$ cat config.mk
export PLATFORM = ihp-sg13g2
export DESIGN_NAME = uart_tx_arbiter_flat
export DESIGN_NICKNAME = d
export VERILOG_FILES = /design/src/rtl/uart_tx_arbiter_if.sv /design/src/rtl/uart_tx_arbiter.sv /design/src/flat_wrapper.sv
export SDC_FILE = /design/constraint.sdc
export NUM_CORES = 1
export LEC_CHECK = 0
export BUFFER_PORTS_ARGS = -buffer_cell sg13g2_buf_2
export CELL_PAD_IN_SITES_DETAIL_PLACEMENT = 0
export CELL_PAD_IN_SITES_GLOBAL_PLACEMENT = 2
export CORE_MARGIN = 30
export CORE_UTILIZATION = 38
export CTS_BUF_LIST = sg13g2_buf_4 sg13g2_buf_8 sg13g2_buf_16
export CTS_CLUSTER_SIZE = 7
export DETAILED_ROUTE_END_ITERATION = 10
export GPL_ROUTABILITY_DRIVEN = 0
export PLACE_DENSITY = 0.82
export SLEW_MARGIN = 15
export SYNTH_ARGS = -nofsm -noshare
export SYNTH_HDL_FRONTEND = slang
export SYNTH_SLANG_ARGS = --single-unit
$ cat constraint.sdc
create_clock -name clk -period 1.95 [get_ports clk]
set_clock_uncertainty 0.2 [all_clocks]
set_input_delay 0.39 -clock clk [delete_from_list [all_inputs] [get_ports clk]]
set_output_delay 0.39 -clock clk [all_outputs]
set_load 0.03 [all_outputs]
$ cat src/rtl/uart_tx_arbiter_if.sv
// Handshake and status bundle between two byte requesters, the arbiter and one uart_tx.
// Member names follow the established port names of the arbiter.
interface uart_tx_arbiter_if;
  logic [7:0]  req0_data;
  logic        req0_valid;
  logic        req0_ready;
  logic [7:0]  req1_data;
  logic        req1_valid;
  logic        req1_ready;
  logic [7:0]  sdata;
  logic        tx_start;
  logic        tx_busy;
  logic        grant;
  logic        timeout_err;
  logic [15:0] sent0;
  logic [15:0] sent1;

  modport master (
    input  req0_data, req0_valid, req1_data, req1_valid, tx_busy,
    output req0_ready, req1_ready, sdata, tx_start, grant, timeout_err, sent0, sent1
  );

  modport slave (
    output req0_data, req0_valid, req1_data, req1_valid, tx_busy,
    input  req0_ready, req1_ready, sdata, tx_start, grant, timeout_err, sent0, sent1
  );
endinterface

$ cat src/rtl/uart_tx_arbiter.sv
// Round-robin arbiter of two byte requesters onto one uart_tx; accepts only in IDLE (combinational ready),
// tx_start one cycle after accept, held until busy is seen or TIMEOUT cycles pass; requesters stall meanwhile.
module uart_tx_arbiter #(
  parameter int unsigned TIMEOUT = 16
) (
  input logic               clk,
  input logic               rst_uart,
  uart_tx_arbiter_if.master bus
);
  typedef enum logic [1:0] {IDLE, START, WAIT_BUSY, WAIT_DONE} state_t;

  localparam logic [15:0] TIMER_LAST = 16'(TIMEOUT - 1);

  state_t      state_q;
  logic [7:0]  sdata_q;
  logic        tx_start_q;
  logic        grant_q;
  logic        last_grant_q;
  logic        timeout_err_q;
  logic [15:0] timer_q;
  logic [15:0] sent0_q;
  logic [15:0] sent1_q;
  logic        sel;
  logic        accept;

  // On a tie the requester that did not finish the previous transfer wins.
  always_comb begin
    sel = 1'b0;
    if (bus.req0_valid && bus.req1_valid) begin
      sel = ~last_grant_q;
    end else if (bus.req1_valid) begin
      sel = 1'b1;
    end
    accept = (state_q == IDLE) && !rst_uart && (bus.req0_valid || bus.req1_valid);
  end

  assign bus.req0_ready  = accept && !sel;
  assign bus.req1_ready  = accept && sel;
  assign bus.sdata       = sdata_q;
  assign bus.tx_start    = tx_start_q;
  assign bus.grant       = grant_q;
  assign bus.timeout_err = timeout_err_q;
  assign bus.sent0       = sent0_q;
  assign bus.sent1       = sent1_q;

  always_ff @(posedge clk or posedge rst_uart) begin
    if (rst_uart) begin
      state_q       <= IDLE;
      sdata_q       <= 8'h00;
      tx_start_q    <= 1'b0;
      grant_q       <= 1'b0;
      last_grant_q  <= 1'b1;
      timer_q       <= 16'd0;
      timeout_err_q <= 1'b0;
      sent0_q       <= 16'd0;
      sent1_q       <= 16'd0;
    end else begin
      case (state_q)
        IDLE: begin
          if (accept) begin
            sdata_q <= sel ? bus.req1_data : bus.req0_data;
            grant_q <= sel;
            state_q <= START;
          end
        end
        START: begin
          tx_start_q <= 1'b1;
          timer_q    <= 16'd0;
          state_q    <= WAIT_BUSY;
        end
        WAIT_BUSY: begin
          if (bus.tx_busy) begin
            tx_start_q <= 1'b0;
            state_q    <= WAIT_DONE;
          end else if (timer_q == TIMER_LAST) begin
            // Abandoned byte: counters and round-robin history stay untouched.
            tx_start_q    <= 1'b0;
            timeout_err_q <= 1'b1;
            state_q       <= IDLE;
          end else begin
            timer_q <= timer_q + 16'd1;
          end
        end
        WAIT_DONE: begin
          if (!bus.tx_busy) begin
            if (grant_q) begin
              sent1_q <= sent1_q + 16'd1;
            end else begin
              sent0_q <= sent0_q + 16'd1;
            end
            last_grant_q <= grant_q;
            state_q      <= IDLE;
          end
        end
        default: state_q <= IDLE;
      endcase
    end
  end
endmodule

$ cat src/flat_wrapper.sv
// flat-port wrapper written by rule: the top's interface ports become plain ports
module uart_tx_arbiter_flat 
#(
  parameter int unsigned TIMEOUT = 16
)
  (clk, rst_uart, bus_req0_data, bus_req0_valid, bus_req1_data, bus_req1_valid, bus_tx_busy, bus_req0_ready, bus_req1_ready, bus_sdata, bus_tx_start, bus_grant, bus_timeout_err, bus_sent0, bus_sent1);
  uart_tx_arbiter_if bus_i ();
  input logic clk;
  input logic rst_uart;
  input wire logic [$bits(bus_i.req0_data)-1:0] bus_req0_data;
  input wire logic [$bits(bus_i.req0_valid)-1:0] bus_req0_valid;
  input wire logic [$bits(bus_i.req1_data)-1:0] bus_req1_data;
  input wire logic [$bits(bus_i.req1_valid)-1:0] bus_req1_valid;
  input wire logic [$bits(bus_i.tx_busy)-1:0] bus_tx_busy;
  output wire logic [$bits(bus_i.req0_ready)-1:0] bus_req0_ready;
  output wire logic [$bits(bus_i.req1_ready)-1:0] bus_req1_ready;
  output wire logic [$bits(bus_i.sdata)-1:0] bus_sdata;
  output wire logic [$bits(bus_i.tx_start)-1:0] bus_tx_start;
  output wire logic [$bits(bus_i.grant)-1:0] bus_grant;
  output wire logic [$bits(bus_i.timeout_err)-1:0] bus_timeout_err;
  output wire logic [$bits(bus_i.sent0)-1:0] bus_sent0;
  output wire logic [$bits(bus_i.sent1)-1:0] bus_sent1;
  assign bus_i.req0_data = bus_req0_data;
  assign bus_i.req0_valid = bus_req0_valid;
  assign bus_i.req1_data = bus_req1_data;
  assign bus_i.req1_valid = bus_req1_valid;
  assign bus_i.tx_busy = bus_tx_busy;
  assign bus_req0_ready = bus_i.req0_ready;
  assign bus_req1_ready = bus_i.req1_ready;
  assign bus_sdata = bus_i.sdata;
  assign bus_tx_start = bus_i.tx_start;
  assign bus_grant = bus_i.grant;
  assign bus_timeout_err = bus_i.timeout_err;
  assign bus_sent0 = bus_i.sent0;
  assign bus_sent1 = bus_i.sent1;
  uart_tx_arbiter #(.TIMEOUT(TIMEOUT)) u_core (.clk(clk), .rst_uart(rst_uart), .bus(bus_i));
endmodule
==> out/metrics.yaml <==
grt_pass1_vias: 2411
clock_power_share: 0.369
setup-tns-final_ns: 0
die_h_um: 179
fanout_violations: 1
synth.distinct_cells: 26
initial_core_util: 0.387
peakVddDrop_mv: 9.54
synthCells: 269
cts_buffer_depth: 2
viasPerCell: 6.02
nets: 392
routed-wl-metal4_um: 24
violations: "fanout limit"
tightest_slew_ns: 0.335
dp.cells: 350
grt_overflow: 0
rsz0062_at_grt: "false"
track_usage: 0.0461
grt_antenna_before_repair: 0
p_sw_uw: 1020
cts_made_buffers: 17
synth_common_cells: "dfrbpq_1 (62), mux2_1 (26), xnor2_1 (26), nor2_1 (20)"
cts_sinks: 62
cts_root_buffer: "buf_4"
wl_metal2_mm: 5.31
yosysSeqAreaShare: 0.565
ys.flop_type: "dfrbpq_1"
yosysMostFrequentCell: "dfrbpq_1"
end_kind: "primary output"
min_period_ns: 1.85
drcViolationCount: 0
fmax_ghz: 0.540
combPwrFrac: 0.161
seq_power_share: 0.470
fin_area_mm2: 0.00686
crit_path_max_fanout: 8
wl_mm: 10.4
powerDensity_mw_per_mm2: 674
io_buffer_count: 65
syn_area_mm2: 0.00538
dp_hpwl_mm: 8.07
max-cap-violations: 0
synth_top_area_share: 0.565
cellLeakagePower_uw: 0.488
fin_ws_ns: 0.0967
clk_pin_slew_ns: 0.03
placed_area_mm2: 0.00607
drtIter0Drc: 115
vias: 2234
drive_gt1_frac: 0.240
start_kind: "register"
nWellTaps: 0
firstDrtPassIters: 4
relSlewSlack: 0.866
worstPathRequired_ns: 1.36
die_area_mm2: 0.0320
slew_viol_final: 0
wl_per_cell_um: 27.9
stdcell_count: 371
diodes: 0
routed.top_layer: "Metal4"
final-setup-viol-count: 0
antenna_left: 0
synth_seq_cells: 62
crit_arrival_ns: 1.26
io_pins: 66
cts_tree: "built"
synth_area_leaders: "dfrbpq_1 (56%), mux2_1 (8.8%), xnor2_1 (7.0%), nand4_1 (3.0%), nand3_1 (2.9%)"
critical_path_class: "register to primary output"
h-tree-depth: 4
core_mm2: 0.0139
final_util: 0.494
finalCritPeriodShare: 0.950
grt_max_degree: 17
insertion_delay_ns: 0.46
p_sw_frac: 0.221
synth_fp_nets: 290
area_growth_syn_to_layout_pct: 27.5
yosys_warnings: 1
post-place-ws_ns: 0.275
rows: 31
filler_cell_count: 791
intPower_uw: 3600
syn_area_per_cell_um2: 20.0
fp.dieW_um: 179
metal3_length_mm: 5.02
grt_pass1_wl_mm: 16.0
synth_top_cell_by_area: "dfrbpq_1"
run_status: "complete, but fails checks"
finalHoldViolCount: 0
hp-class: "input pin to register"
[layer usage]
metal   global-route usage  up-vias
Metal1                   -     1194
Metal2               0.108     1026
Metal3              0.0792       14
Metal4                   0        0
Metal5                   0        -
[sequential cells by signal, indices dropped and copies added, names as in the netlist]
register	count
u_core.bus.sent1	16
u_core.bus.tx_start	1
u_core.last_grant_q	1
u_core.bus.grant	1
u_core.bus.sent0	16
u_core.bus.sdata	8
u_core.timer_q	16
u_core.state_q	2
u_core.bus.timeout_err	1
[logic make-up (layout without fill, tap and decap cells)]
family	count (synthesis)	after routing	synth area share
AOI/OAI and AO/OA	13	13	0.0246
xor gates and xnor gates	34	34	0.0917
buffers and inverters	18	120	0.0250
DFF	62	62	0.565
muxes	26	26	0.0877
and+or+nand+nor	116	116	0.206
[power groups by stage]
| stage | Sequential (µW) | Combinational (µW) | Clock [µW] |
|---|---|---|---|
| floorplan | 2320 | 329 | 0 |
| global placement | 2190 | 746 | 0 |
| detailed placement | 2190 | 751 | 0 |
| CTS | 2180 | 757 | 1730 |
| global route | 2200 | 811 | 1790 |
| finish | 2170 | 743 | 1710 |
[critical path: stages, from the launching register on]
cell,delay (ns)
dfrbpq_1,0.21
buf_2,0.13
nor3_2,0.10
o21ai_1,0.09
buf_1,0.10
nor2b_1,0.06
buf_2,0.13
[layout make-up]
cell class	instances	area (µm²)	area share
Clock buffer	17	740	0.108
Clock inverter	2	10.9	0.00159
Inverter	11	59.9	0.00873
Multi-Input combinational cell	189	2220	0.323
Sequential cell	62	3040	0.443
Timing Repair Buffer	90	797	0.116
[stage by stage]
step	hold WS, ns	total power, µW
finish	0.0207	4620
global route	0.00304	4800
CTS	0.0114	4670
detailed placement	0.0712	2940
global placement	0.0735	2940
floorplan	0.0930	2650
[final timing paths]
kind	cells past startpoint	to	slack, ns	startpoint
setup / recovery	6	bus_req0_ready	0.1	u_core.state_q[0]
hold / removal	3	u_core.bus.sdata[6]	0.02	bus_req0_data[6]
hold reg to reg	1	u_core.bus.sent1[15]	0.08	u_core.bus.sent1[15]
setup reg to reg	4	u_core.timer_q[12]	0.45	u_core.timer_q[4]
max in group asynchronous	4	u_core.timer_q[9]	1.00	rst_uart
min in group asynchronous	2	u_core.bus.tx_start	0.08	rst_uart
[timing repair]
item	in CTS	in global routing
setup buffers	0	1
setup endpoints to repair	0	2
resized for setup	0	3
hold buffers	1	0
endpoints found under the hold margin	2	0
[layout by cell type, fill, tap and decap left out, types with 5 or more instances in the layout]
cell	Yosys	final
o21ai_1	6	6
mux2_1	26	26
nor2_1	20	20
xnor2_1	26	26
nor4_1	10	10
and4_1	5	5
buf_16	0	16
dfrbpq_1	62	62
nor3_1	6	5
xor2_1	8	8
and2_1	12	12
nand4_1	15	15
buf_2	0	66
nand3_1	17	17
inv_1	11	13
buf_1	5	21
nand2_1	17	17
No activity file was read; power rests on OpenSTA's default activity.
